## config.mk

```make
export PLATFORM = ihp-sg13g2
export DESIGN_NAME = store_write_buffer
export DESIGN_NICKNAME = d
export VERILOG_FILES = /design/src/rtl/store_write_buffer.sv
export SDC_FILE = /design/constraint.sdc
export NUM_CORES = 1
export LEC_CHECK = 0
export ABC_AREA = 1
export ABC_CLOCK_PERIOD_IN_PS = 1500
export BUFFER_PORTS_ARGS = -buffer_cell sg13g2_buf_2
export CAP_MARGIN = 15
export CORE_UTILIZATION = 50
export CTS_CLUSTER_DIAMETER = 50
export CTS_CLUSTER_SIZE = 5
export DETAILED_ROUTE_END_ITERATION = 12
export PLACE_DENSITY = 0.83
export SETUP_SLACK_MARGIN = 0.1
export SLEW_MARGIN = 30
export SYNTH_ARGS = -nofsm -noshare
export SYNTH_HDL_FRONTEND = slang
export SYNTH_SLANG_ARGS = --single-unit
```

## constraint.sdc

```tcl
create_clock -name clk -period 1.5 [get_ports clk]
set_input_delay 0.075 -clock clk [delete_from_list [all_inputs] [get_ports clk]]
set_output_delay 0.075 -clock clk [all_outputs]
set_load 0.005 [all_outputs]
```

## src/rtl/store_write_buffer.sv

```systemverilog
`default_nettype none
// ============================================================================
// Module   : store_write_buffer
// Desc     : 4-entry circular store buffer with load-conflict detection.
//            Define WRITE_MERGE_EN to merge same-word stores into the tail.
// Revision : 1.0  initial release
// ============================================================================
module store_write_buffer (
    input  logic        clk,
    input  logic        rst,
    input  logic        wr_valid,
    input  logic [31:0] wr_addr,
    input  logic [31:0] wr_data,
    input  logic [3:0]  wr_be,
    output logic        wr_ready,
    output logic        mem_req,
    output logic [31:0] mem_addr,
    output logic [31:0] mem_wdata,
    output logic [3:0]  mem_be,
    input  logic        mem_ack,
    input  logic [31:0] rd_addr,
    output logic        rd_conflict,
    output logic [2:0]  count,
    output logic        empty
);

    localparam int c_DEPTH = 4;

    logic [29:0] r_addr [c_DEPTH];
    logic [31:0] r_data [c_DEPTH];
    logic [3:0]  r_be   [c_DEPTH];
    logic [1:0]  r_head;
    logic [1:0]  r_tail;
    logic [2:0]  r_count;

    logic               w_accept;
    logic               w_push;
    logic               w_pop;
    logic [c_DEPTH-1:0] w_match;
    logic               w_unused_bits;

    assign count     = r_count;
    assign empty     = (r_count == 3'd0);
    assign wr_ready  = (r_count < 3'd4);
    assign mem_req   = !empty;
    assign mem_addr  = {r_addr[r_head], 2'b00};
    assign mem_wdata = r_data[r_head];
    assign mem_be    = r_be[r_head];

    // A store with no byte lanes enabled carries no data and is dropped.
    assign w_accept = wr_valid && wr_ready && (wr_be != 4'b0000);
    assign w_pop    = mem_req && mem_ack;

    assign w_unused_bits = &{1'b0, wr_addr[1:0], rd_addr[1:0]};

`ifdef WRITE_MERGE_EN
    logic [1:0] w_last;
    logic       w_merge;

    // Requiring two entries keeps the head, which may already be on the bus, untouched.
    assign w_last  = r_tail - 2'd1;
    assign w_merge = w_accept && (r_count >= 3'd2) && (r_addr[w_last] == wr_addr[31:2]);
    assign w_push  = w_accept && !w_merge;
`else
    assign w_push  = w_accept;
`endif

    generate
        for (genvar gi = 0; gi < c_DEPTH; gi++) begin : g_match
            logic [1:0] w_offset;
            assign w_offset    = 2'(gi) - r_head;
            assign w_match[gi] = ({1'b0, w_offset} < r_count) && (r_addr[gi] == rd_addr[31:2]);
        end
    endgenerate

    assign rd_conflict = |w_match;

    always_ff @(posedge clk) begin
        if (rst) begin
            r_head  <= 2'd0;
            r_tail  <= 2'd0;
            r_count <= 3'd0;
            for (int i = 0; i < c_DEPTH; i++) begin
                r_be[i] <= 4'b0000;
            end
        end else begin
            if (w_push) begin
                r_addr[r_tail] <= wr_addr[31:2];
                r_data[r_tail] <= wr_data;
                r_be[r_tail]   <= wr_be;
                r_tail         <= r_tail + 2'd1;
            end
`ifdef WRITE_MERGE_EN
            if (w_merge) begin
                for (int b = 0; b < 4; b++) begin
                    if (wr_be[b]) begin
                        r_data[w_last][8*b +: 8] <= wr_data[8*b +: 8];
                    end
                end
                r_be[w_last] <= r_be[w_last] | wr_be;
            end
`endif
            if (w_pop) begin
                r_head <= r_head + 2'd1;
            end
            if (w_push && !w_pop) begin
                r_count <= r_count + 3'd1;
            end else if (!w_push && w_pop) begin
                r_count <= r_count - 3'd1;
            end
        end
    end

endmodule
`default_nettype wire

```

=== Word level (Yosys, flattened, before mapping) ===
Memory sizes are Yosys's and may differ from the RTL's. A register that Yosys moved wholly into a read port is not among the register bits.
Index checks and enable logic that the tools add are counted.

* Memory bits (writable): 264
* Register bits: 7
* Output and inout port bits: 75
* Input bits: 104
* Memories kept: 3
* Word-level logic and storage cells: 56

* Muxes and demuxes: 16
* Order comparisons: 5
* Reductions and logical operators: 17
* Add/sub/neg operators: 8
* Eq/ne operators: 4

{| class="wikitable"
|+ Memory list
! memory !! words !! bits a word !! read ports !! clocked after memory_dff !! wr ports !! RTL line !! RTL
|-
| r_data || 4 || 32 || 1 || 1 || 1 || 30 || <nowiki>logic [31:0] r_data [c_DEPTH];</nowiki>
|-
| r_addr || 4 || 30 || 5 || 1 || 1 || 29 || <nowiki>logic [29:0] r_addr [c_DEPTH];</nowiki>
|-
| r_be || 4 || 4 || 1 || 1 || 4 || 31 || <nowiki>logic [3:0] r_be [c_DEPTH];</nowiki>
|}

{| class="wikitable"
|+ Operators by type and width
! cell !! number
|-
| == test 30 bit || 4
|-
| 2-to-1 mux 2 bit || 7
|-
| < comparator 2 x 3 -> 1 bit || 4
|-
| logical AND 1 bit || 9
|-
| OR reduction 4 bit || 2
|-
| 2-to-1 mux 1 bit || 6
|-
| 2-to-1 mux 3 bit || 2
|-
| adder 2 x 1 -> 2 bit (second input constant) || 2
|-
| 2-to-1 mux 4 bit || 1
|-
| nonzero test 4 bit || 1
|-
| subtractor 1 x 2 -> 2 bit (first input constant) || 2
|-
| subtractor 2 bit (first input constant) || 2
|-
| adder 3 x 1 -> 3 bit (second input constant) || 1
|-
| zero test 1 bit || 3
|-
| zero test 3 bit || 1
|-
| < comparator 3 bit (second input constant) || 1
|-
| subtractor 3 x 1 -> 3 bit (second input constant) || 1
|-
| nonzero test 2 bit || 1
|}

=== Depth between registers and ports, before layout ===
Gate-level depths: netlist of run 1.

* Word-level depth: 8
* Mapped depth: 12
* Gate-level depth less buffers: 11

=== Least setup slack after synthesis of run 1 ===
Ideal clock, no wire load.

* Path kind: register -> register
* From: register r_count[2] (netlist: count[2])
* To: memory r_addr[0][10]
* Data arrival time: 975 ps
* Buffers on the path: 5
* Path slack: 398 ps
* Setup time: 126 ps
* Stages on the path, launching flop included: 11
* Period minus slack after synthesis: 1,102 ps
* Cells stage by stage: dfrbpq_1 -> buf_16 -> inv_8 -> nand3_1 -> buf_4 -> nor3_2 -> nand2_2 -> buf_4 -> buf_16 -> buf_16 -> o21ai_1

* Word-level cells in the longest chain between the ends: 6

{| class="wikitable"
|+ RTL lines
! item !! RTL line !! RTL
|-
| from (decl) || 34 || <nowiki>logic [2:0] r_count;</nowiki>
|-
| from (signal assigned) || 107 || <nowiki>r_count <= r_count + 3'd1;</nowiki>
|-
| from (signal assigned) || 109 || <nowiki>r_count <= r_count - 3'd1;</nowiki>
|-
| < comparator 3 bit || 44 || <nowiki>assign wr_ready = (r_count < 3'd4);</nowiki>
|-
| net wr_ready || 15 || <nowiki>output logic wr_ready,</nowiki>
|-
| logical AND 1 bit (2 in series) || 51 || <nowiki>assign w_accept = wr_valid && wr_ready && (wr_be != 4'b0000);</nowiki>
|-
| 2-to-1 mux 1 bit || 87 || <nowiki>if (w_push) begin</nowiki>
|-
| 2-to-1 mux 1 bit || 79 || <nowiki>if (rst) begin</nowiki>
|-
| 2-to-1 mux 1 bit (not written as such) || 88 || <nowiki>r_addr[r_tail] <= wr_addr[31:2];</nowiki>
|-
| to (decl) || 29 ||
|}

The timed path passes the listed nets, and every way through them passes these cells.

==> results of run 1 <==
-- layout make-up --
class	count	area share, %
Clock buffer	83	10.4
Multi-Input combinational cell	1111	28.6
Tie cell	275	5.64
Timing Repair Buffer	441	14.5
Inverter	172	2.74
Sequential cell	273	38.0
Clock inverter	8	0.138
-- power by group through the flow --
stage,clock network [W],logic (W),registers [W]
final,0.0108,0.00597,0.0150
after global routing,0.0111,0.00660,0.0152
after CTS,0.0108,0.00552,0.0149
after detailed placement,0,0.00516,0.0149
after global placement,0,0.00493,0.0149
after floorplan,0,0.00345,0.0143
-- worst max-delay path, cell delays in order (launching register included) --
cell and delay [ns]:
dfrbpq_1 0.22, inv_1 0.06, a22oi_1 0.11, nand4_1 0.14, nor2_1 0.11, nand3_1 0.12, nor2b_1 0.08, nor2_1 0.06
nand2_2 0.05, buf_2 0.08
-- worst min path at each step --
stage               depth (start not counted)  slack, ns  startpoint                        to
floorplan                                   2       0.20    wr_be[3]  r_be[1][3]$_SDFFCE_PN0P_
global placement                            2       0.26         rst    r_tail[0]$_SDFFE_PP0P_
detailed placement                          2       0.27         rst    r_tail[0]$_SDFFE_PP0P_
CTS                                         5      0.002    wr_valid     count[2]$_SDFFE_PP0P_
global route                                5       0.04    wr_valid     count[2]$_SDFFE_PP0P_
finish                                      5       0.03    wr_valid     count[2]$_SDFFE_PP0P_
-- cells in the final DEF, fill, tap and decap left out, types with 21 or more instances in the layout --
| cell type | count |
|---|---|
| nand2_1 | 372 |
| o21ai_1 | 277 |
| tiehi | 273 |
| dfrbpq_1 | 237 |
| buf_2 | 208 |
| inv_1 | 170 |
| a21oi_1 | 135 |
| a22oi_1 | 131 |
| buf_1 | 88 |
| buf_16 | 83 |
| dlygate4sd3_1 | 68 |
| nand2_2 | 49 |
| buf_4 | 42 |
| dfrbpq_2 | 36 |
| buf_8 | 35 |
| xnor2_1 | 24 |
| xor2_1 | 23 |
| nor2_1 | 21 |
-- stage by stage --
stage	worst slack (ns)	setup TNS, ns	instances
5_1_grt	-0.0723	-0.0723	2363
4_1_cts	0.0400	0	2354
3_5_place_dp	0.133	0	2186
2_1_floorplan	0.398	0	1944
3_3_place_gp	0.175	0	2184
6_report	0.0157	0	2363
-- registers in the layout (all words and copies together) (netlist names), named ones only --
register / cells
r_data: 128
r_addr: 120
r_be: 16
count: 3
r_head: 2
r_tail: 2
-- per-layer routing --
layer	part of all wire [%]	track usage [%]	vias to the layer above
Metal3	41	17.1	820
Metal2	50	29.9	6375
Metal5	0.050	0	-
Metal4	9.6	1.31	10
Metal1	-	-	6927
-- timing repair --
action | 4_1_cts | 5_1_grt
setup buffers | 9 | 9
resized for setup | 82 | 113
setup endpoints to repair | 67 | 158
gates cloned | 0 | 0
hold buffers | 68 | 0
hold endpoints to repair | 267 | 0
pin swaps | 22 | 32
-- cells by family after synthesis --
kind of cell	after synthesis
AOI/OAI and AO/OA	550
xor gates and xnor gates	47
buffers and inverters	285
DFF	273
other	2
and+or+nand+nor	514
==> run metrics, run 1 <==
H-Tree Depth 4; Switching Fraction 24.3%; Tcrit/Tclk final a little over nine tenths; Synth top cells by count nand2_1, o21ai_1, dfrbpq_1; XOR/XNOR Fraction of Synth Area under 10%; overall power 0.0318 W; Area contributors post-synth dfrbpq_1, nand2_1, o21ai_1; Max Slew Vio Count 0; Routed Antenna Nets 0; violated checks fanout limit; RSZ-0062 raised after global routing true; Warnings, synthesis 1; Final Net Count ~2500; synth unique cells 31; Clk pwr share between 30% and 40%; Seq pwr share around 47%; final setup vio count 0; tap cell count 0; vias in the first global route 13600; reg2reg setup slack 0.10 ns; max-fanout violation count 1; area of the multi-input gates slightly above 10000 sq um; peak supply drop approximately 16000 uV; Post-DP Area approximately 30000 sq um; Setup CP Type reg -> out; logic gate share of total power 18.8%; drt first pass iters 5; Power Density 897 nW/um^2; Least-Margin Pin Slew around 0.23 ns; most frequent cell after synthesis nand2_1; Inserted Diodes 0; CTS root buf buf_8; Max-Slew Margin vs Limit 90.6%; CP startpoint r_addr[2][18]$_DFFE_PP_; R2R depth 12; #FFs+latches synth 273; vias 14100; Synth top area share 51.1%; CTS tree done; clock sinks 273; Placeable Area approximately 52000 sq um; Post-DP HPWL roughly 47000 microns; GRT Total Usage 11.7%; Non-Filler Cell Area, Final 35400 sq um; mux cell area share after synthesis 0%; gpl congestion 0.618; Mean Syn Cell Area roughly 16 sq um; P_int 0.0241 W; Clock Path Buffers 3; worst endpoint required time between 1 and 1.5 ns; CP Launch Type flop; Sw Pwr between 0.007 and 0.008 W; Synth Instances 1671; Via density 5.98; register area 13400 sq um; die area 69600 sq um; RR Startpoint count[2]$_SDFFE_PP0P_; CTS clk-pin slew, worst paths 0.02 ns; Layout Utilization 68.3%; Inserted Clock Buffers 75; total wire length between 60000 and 70000 microns; FILL cells ~2200; grt ovf 0; Metal3 Routed Length 26200 microns; Die X 264 microns; compound-gate portion of the synthesized area about 20%; crit path DAT 1.41 ns; Die H around 260 microns; status finished, violations left; share of cells above drive strength 1 20.4%; Final Critical Period between 1 and 1.5 ns; static leakage 1360 nW; drt wl/cell between 20 and 30 microns; wl on Metal2 between 30000 and 40000 microns; simple-gate area share of the yosys netlist 15.6%; initial antenna violation count 0; Metal4 WL 6180 microns; CP Capture Type output pin; WHS approximately 0.026 ns; largest family of logic cells by synthesized area compound AO/OA/AOI/OAI gates; initial DRC count 1097; largest net degree at the start of global routing 17; skew final roughly 0.01 ns; Fin. Hold Viols 0; Worst Hold Class in -> reg; main flop type after synthesis dfrbpq_1; std cell rows 60; Synth area leader dfrbpq_1; fmax slightly below 0.7 GHz; Max-cap violations 0; first-pass GRT wire length between 90000 and 100000 microns; synthesized cell area 26200 sq um; # DRC 0; worst skew pair latency 0.39 ns; IO Count around 180; # port buffers 172; Seq/Total Area, Yosys 51.1%; Worst Setup EP rd_conflict; initial core utilization 50.6%; Reg2Reg Capture Point r_data[2][21]$_DFFE_PP_; Max FO, Critical Path 4; Area Growth Syn to Fin 35.2%
Note: power is estimated with default switching activity, not from simulation.
==> inputs of run 2 (changes only) <==
--- a/config.mk
+++ b/config.mk
@@ -7,12 +7,13 @@
 export LEC_CHECK = 0
 export ABC_AREA = 1
 export ABC_CLOCK_PERIOD_IN_PS = 1500
-export BUFFER_PORTS_ARGS = -buffer_cell sg13g2_buf_2
+export BUFFER_PORTS_ARGS = -buffer_cell sg13g2_buf_4
 export CAP_MARGIN = 15
 export CORE_UTILIZATION = 50
 export CTS_CLUSTER_DIAMETER = 50
 export CTS_CLUSTER_SIZE = 5
 export DETAILED_ROUTE_END_ITERATION = 12
+export HOLD_SLACK_MARGIN = 0.1
 export PLACE_DENSITY = 0.83
 export SETUP_SLACK_MARGIN = 0.1
 export SLEW_MARGIN = 30
==> constraint.sdc (replaced) <==
create_clock -name clk -period 1.5 [get_ports clk]
set_input_delay 0 -clock clk [delete_from_list [all_inputs] [get_ports clk]]
set_output_delay 0 -clock clk [all_outputs]
set_load 0.005 [all_outputs]
==> run 2 against run 1 <==
The run ends with fanout limit, setup timing unresolved. Final area is 4.5% higher. Sequential cell count is the same. Global-route usage up 0.22 points. Via count increased by 3.3%. Largest cell class unchanged. Largest power group unchanged.
==> run metrics, run 2 (synthesis results as in run 1) <==
H-Tree Depth 4 (unchanged); gpl congestion 0.608 (-1.7%); min-delay src rst; static leakage 1300 nW (-4.1%); GRT Total Usage 12.0% (+0.22 points); Setup WS post-layout -0.0716 ns (-0.0873 ns); commonest non-fill, non-tap cell in the layout nand2_1; drt first pass iters 5 (unchanged); # DRC 0 (unchanged); CTS clk-pin slew, worst paths 0.02 ns (about the same); total wire length 67700 microns (+5.1%); cell family with most CP delay simple AND/OR/NAND/NOR gates; final setup vio count 1 (+1); Final Critical Period 1.57 ns (+0.0873 ns); reg2reg setup slack 0.13 ns (+0.03 ns); WHS Endpoint count[2]$_SDFFE_PP0P_; largest net degree at the start of global routing 17 (unchanged); Max-Slew Margin vs Limit 90.2% (-0.43 points); Tcrit/Tclk final 105% (+5.8 points); CP Capture Type output pin; crit path DAT 1.57 ns (+0.16 ns); # port buffers 172 (unchanged); register with the most flip-flops r_data; Min-Delay Path Depth 3 (-2); max-fanout violation count 1 (unchanged); Fin. Hold Viols 0 (unchanged); Seq pwr share 46.0% (-1.2 points); Max FO, Critical Path 3 (-1); RSZ-0062 raised after global routing true; drt wl/cell 28.6 microns (+5.0%); initial antenna violation count 0 (unchanged); Routed Antenna Nets 0 (unchanged); crit path cell chain xor2_1 > nor4_1 > nand3_1 > nor3_2 > nor2b_1 > nand2_1 > buf_4; CP max stage delay 0.27 ns (+0.05 ns); CP Launch Type flop; most frequent cells in the layout nand2_1, o21ai_1, tiehi; Inserted Clock Buffers 74 (-1.3%); Max Slew Vio Count 0 (unchanged); Buf/Inv on CP 1 (-1); vias in the first global route 13700 (+0.90%); Sw Pwr 0.00804 W (+4.2%); Post-DP Area 30500 sq um (+3.2%); Post-Route Setup TNS -0.0716 ns (-0.0716 ns); peak supply drop 18500 uV (+15%); first-pass GRT wire length 97700 microns (+1.7%); Non-Filler Cell Area, Final 37000 sq um (+4.5%); R2R depth 10 (-2); IO Count 179 (unchanged); die area 69600 sq um (unchanged); initial core utilization 50.6% (unchanged); CTS root buf buf_8; Inserted Diodes 0 (unchanged); CTS tree done; Reg2Reg Capture Point r_addr[3][12]$_DFFE_PP_; Die H 264 microns (unchanged); Via density 6.17 (+3.2%); share of cells above drive strength 1 21.0% (+0.63 points); Switching Fraction 24.5% (+0.27 points); RR Startpoint count[2]$_SDFFE_PP0P_; Post-DP HPWL 48100 microns (+2.4%); skew final 0.00666 ns (-0.00311 ns); initial DRC count 1374 (+25%); grt ovf 0 (unchanged); Clk pwr share 32.9% (-1.1 points); P_int 0.0247 W (+2.7%); fmax 0.636 GHz (-5.6%); tap cell count 0 (unchanged); Worst path slowest cell nor4_1; logic gate share of total power 21.1% (+2.3 points); max layer used Metal5; Die X 264 microns (unchanged); max FFs per register 128 (unchanged); Area Growth Syn to Fin 41.2%; vias 14600 (+3.3%); Metal3 Routed Length 27100 microns (+3.5%); Metal4 WL 7260 microns (+17%); FILL cells 2112 (-5.5%); std cell rows 60 (unchanged); overall power 0.0328 W (+3.1%); worst skew pair latency 0.39 ns (about the same); worst endpoint required time 1.50 ns (+0.08 ns); status finished, violations left; violated checks fanout limit, setup timing; Worst Hold Class in -> reg; top flop regs r_data: 128 flops, r_addr: 120 flops, r_be: 16 flops; Clock Path Buffers 3 (unchanged); wl on Metal2 32900 microns (+2.8%); clock sinks 273 (unchanged); Final Net Count 2455 (+0.082%); Max-cap violations 0 (unchanged); Placeable Area 51800 sq um (unchanged); Setup CP Type reg -> out; Least-Margin Pin Slew 0.246 ns (+0.0108 ns); Power Density 885 nW/um^2 (-1.3%)
==> run 2: changes by cell type in the layout (fill, tap and decap cells not counted), sizes merged <==
cell         delta
inv             -1
dlygate4sd3     +2
==> run 2: area by class of cell <==
cell class	instances	area, sq um	area share, %
multi-input cells	1111	10300	27.7
inverters	172	974	2.63
flip-flops and latches	273	13400	36.2
clock inverters	7	41.7	0.113
clock buffers	82	3680	9.94
tie cells	275	2000	5.40
repair buffers	444	6660	18.0
==> run 2: layer usage <==
layer | GRT usage [%] | vias up
Metal1 | - | 6944
Metal4 | 1.39 | 55
Metal2 | 30.2 | 6637
Metal3 | 17.5 | 959
Metal5 | 0.115 | -
==> run 2: power groups by stage <==
stage          logic (W)  clock network (W)  registers, W
6_report         0.00692             0.0108        0.0151
5_1_grt          0.00754             0.0111        0.0152
4_1_cts          0.00604             0.0108        0.0149
3_5_place_dp     0.00566                  0        0.0150
3_3_place_gp     0.00542                  0        0.0149
2_1_floorplan    0.00345                  0        0.0143
==> run 2: stage by stage <==
stage	utilization, %	instances	hold WS (ns)	worst slack, ns
after detailed placement	58.8	2183	0.158	0.0671
after floorplan	-	1944	0.123	0.398
final	71.4	2364	0.149	-0.0716
after global routing	71.4	2364	0.123	-0.133
after global placement	58.8	2180	0.152	0.167
after CTS	68.9	2348	0.123	0.0306
==> run 2: what timing repair did <==
item | CTS | global route
hold buffers | 70 | 0
resized for setup | 66 | 148
endpoints found under the setup margin | 82 | 89
setup buffers | 6 | 16
pin swaps | 13 | 34
hold endpoints to repair | 273 | 0
==> run 2: worst max path at each step <==
stage	from	endpoint	slack, ns	depth (start not counted)
after floorplan	count[2]$_SDFFE_PP0P_	r_addr[0][10]$_DFFE_PP_	0.40	10
after global placement	count[2]$_SDFFE_PP0P_	rd_conflict	0.17	9
after detailed placement	count[2]$_SDFFE_PP0P_	r_addr[1][26]$_DFFE_PP_	0.07	8
after CTS	r_addr[0][13]$_DFFE_PP_	rd_conflict	0.03	7
after global routing	r_addr[3][3]$_DFFE_PP_	rd_conflict	-0.13	10
final	r_addr[1][3]$_DFFE_PP_	rd_conflict	-0.07	7
==> run 2: worst min-delay path: stages <==
cell and delay (ns):
dlygate4sd3_1 0.35, buf_4 0.11, a21oi_1 0.04
==> inputs of run 3 (changes only) <==
--- a/config.mk
+++ b/config.mk
@@ -6,10 +6,11 @@
 export NUM_CORES = 1
 export LEC_CHECK = 0
 export ABC_AREA = 1
-export ABC_CLOCK_PERIOD_IN_PS = 1500
+export ABC_CLOCK_PERIOD_IN_PS = 1900
 export BUFFER_PORTS_ARGS = -buffer_cell sg13g2_buf_4
 export CAP_MARGIN = 15
 export CORE_UTILIZATION = 50
+export CTS_BUF_LIST = sg13g2_buf_8
 export CTS_CLUSTER_DIAMETER = 50
 export CTS_CLUSTER_SIZE = 5
 export DETAILED_ROUTE_END_ITERATION = 12
==> constraint.sdc (replaced) <==
create_clock -name clk -period 1.9 [get_ports clk]
set_input_delay 0 -clock clk [delete_from_list [all_inputs] [get_ports clk]]
set_output_delay 0 -clock clk [all_outputs]
set_load 0.005 [all_outputs]
==> run 3 against run 2 <==
The flow now finishes without violations. Largest cell class unchanged. Cell count down 2.0%. Critical endpoint is now mem_addr[11]. Largest power group unchanged. Worst setup slack improved by 0.33 ns. Worst hold slack better by 0.11 ns.
==> run metrics, run 3 (synthesis results as in run 1) <==
overall power 0.0205 W (-37%); GRT Total Usage 11.1% (-0.81 points); Final Critical Period around 1.6 ns; Inserted Clock Buffers 65 (-12%); commonest non-fill, non-tap cell in the layout nand2_1; Placeable Area 51800 sq um (unchanged); Fin. Hold Viols 0 (unchanged); Power Density 622 nW/um^2 (-30%); FILL cells 2565 (+21%); Max Slew Vio Count 0 (unchanged); Clock Path Buffers 3 (unchanged); CP Capture Type output pin; share of cells above drive strength 1 13.9% (-7.2 points); Metal4 WL 5280 microns (-27%); worst endpoint required time 1.90 ns (+0.40 ns); static leakage 1400 nW (+8.1%); initial DRC count 1114 (-19%); Setup CP Type reg -> out; max FFs per register 128 (unchanged); peak supply drop 16600 uV (-10%); CTS tree done; Die H 264 microns (unchanged); Post-DP HPWL 47300 microns (-1.6%); gpl congestion 0.640 (+5.3%); reg2reg setup slack 0.36 ns (+0.23 ns); vias 13600 (-6.8%); Metal3 Routed Length 25200 microns (-7.1%); Non-Filler Cell Area, Final 33000 sq um (-11%); # DRC 0 (unchanged); register area 13400 sq um (-0.12%); area of the multi-input gates 10000 sq um (-2.4%); WHS 0.255 ns (+0.106 ns); final std cells w/o fill 2316 (-2.0%); Final Net Count 2417 (-1.5%); initial core utilization 50.6% (unchanged); tap cell count 0 (unchanged); most frequent cells in the layout nand2_1, o21ai_1, dfrbpq_1, tiehi, buf_4; final setup vio count 0 (-1); Area Growth Syn to Fin 25.9%; Max-Slew Margin vs Limit 87.9% (-2.3 points); status finished clean; clock sinks 273 (unchanged); wl on Metal2 29400 microns (-11%); Post-Route Setup TNS 0 ns (+0.0716 ns); total wire length 60000 microns (-11%); Die X 264 microns (unchanged); Post-DP Area 30300 sq um (-0.80%); CTS clk-pin slew, worst paths 0.03 ns (about the same); first-pass GRT wire length 91900 microns (-6.0%); largest net degree at the start of global routing 9 (-8); H-Tree Depth 3 (-1); drt first pass iters 5 (unchanged); grt ovf 0 (unchanged); IO Count 179 (unchanged); Worst Hold Class in -> reg; std cell rows 60 (unchanged); RSZ-0062 raised after global routing false; drt wl/cell 25.9 microns (-9.5%); Routed Antenna Nets 0 (unchanged); Via density 5.88 (-4.8%); placed cells 2175 (-0.37%); postcts setup bufs 0 (-6); worst skew pair latency 0.30 ns (-0.09 ns); CP Launch Type flop; max layer used Metal5; Max-cap violations 0 (unchanged); max-fanout violation count 0 (-1); Tcrit/Tclk final 86.6%; Inserted Diodes 0 (unchanged); crit path DAT 1.65 ns (+0.08 ns); fmax 0.608 GHz; Least-Margin Pin Slew 0.303 ns (+0.0573 ns); register with the most flip-flops r_data; vias in the first global route 13300 (-2.8%); Max FO, Critical Path 8 (+5); top flop regs r_data: 128 flops, r_addr: 120 flops, r_be: 16 flops; die area 69600 sq um (unchanged); initial antenna violation count 0 (unchanged); CTS root buf buf_8; skew final 0.0125 ns (+0.00582 ns); # port buffers 172 (unchanged)
[run 3: cell type report]
| cell class | instances | area share [%] |
|---|---|---|
| flip-flops and latches | 273 | 40.5 |
| clock buffers | 66 | 4.72 |
| repair buffers | 415 | 15.4 |
| clock inverters | 4 | 0.0660 |
| inverters | 172 | 2.89 |
| multi-input cells | 1111 | 30.3 |
| tie cells | 275 | 6.05 |
[run 3: metal layers]
metal / track usage (%) / vias to the layer above
Metal1: - / 6844
Metal2: 27.7 / 6083
Metal3: 16.7 / 663
Metal4: 1.31 / 19
Metal5: 0 / -
[run 3: report_power, final]
part / switching, W / internal (W)
sequential: 0.00124 / 0.0105
combinational: 0.00236 / 0.00220
clock: 0.00163 / 0.00255
[run 3: worst max-delay path, stage by stage (launching register included)]
cell and delay, ns:
dfrbpq_1 0.24, buf_1 0.18, buf_1 0.19, buf_1 0.18
buf_1 0.20, a21oi_1 0.11, a22oi_1 0.13, buf_4 0.13
[run 3: worst paths after layout]
| check | cells past startpoint | startpoint | to |
|---|---|---|---|
| max | 7 | flop | mem_addr[11] |
| min | 3 | rst | r_head[0]$_SDFFE_PP0P_ |
| max reg2reg | 8 | count[2]$_SDFFE_PP0P_ | r_addr[0][10]$_DFFE_PP_ |
| min reg2reg | 2 | r_data[2][12]$_DFFE_PP_ | r_data[2][12]$_DFFE_PP_ |
[run 3: timing repair]
action                                 CTS  global route
gates resized for setup                  0             1
setup endpoints to repair                0             3
endpoints found under the hold margin  271             0
hold buffers                            71             0
[run 3: per-stage QoR]
stage	util [%]	setup WS, ns
finish	63.7	0.255
global route	63.7	0.105
CTS	63.7	0.242
detailed placement	58.4	0.346
global placement	58.4	0.411
floorplan	-	0.798
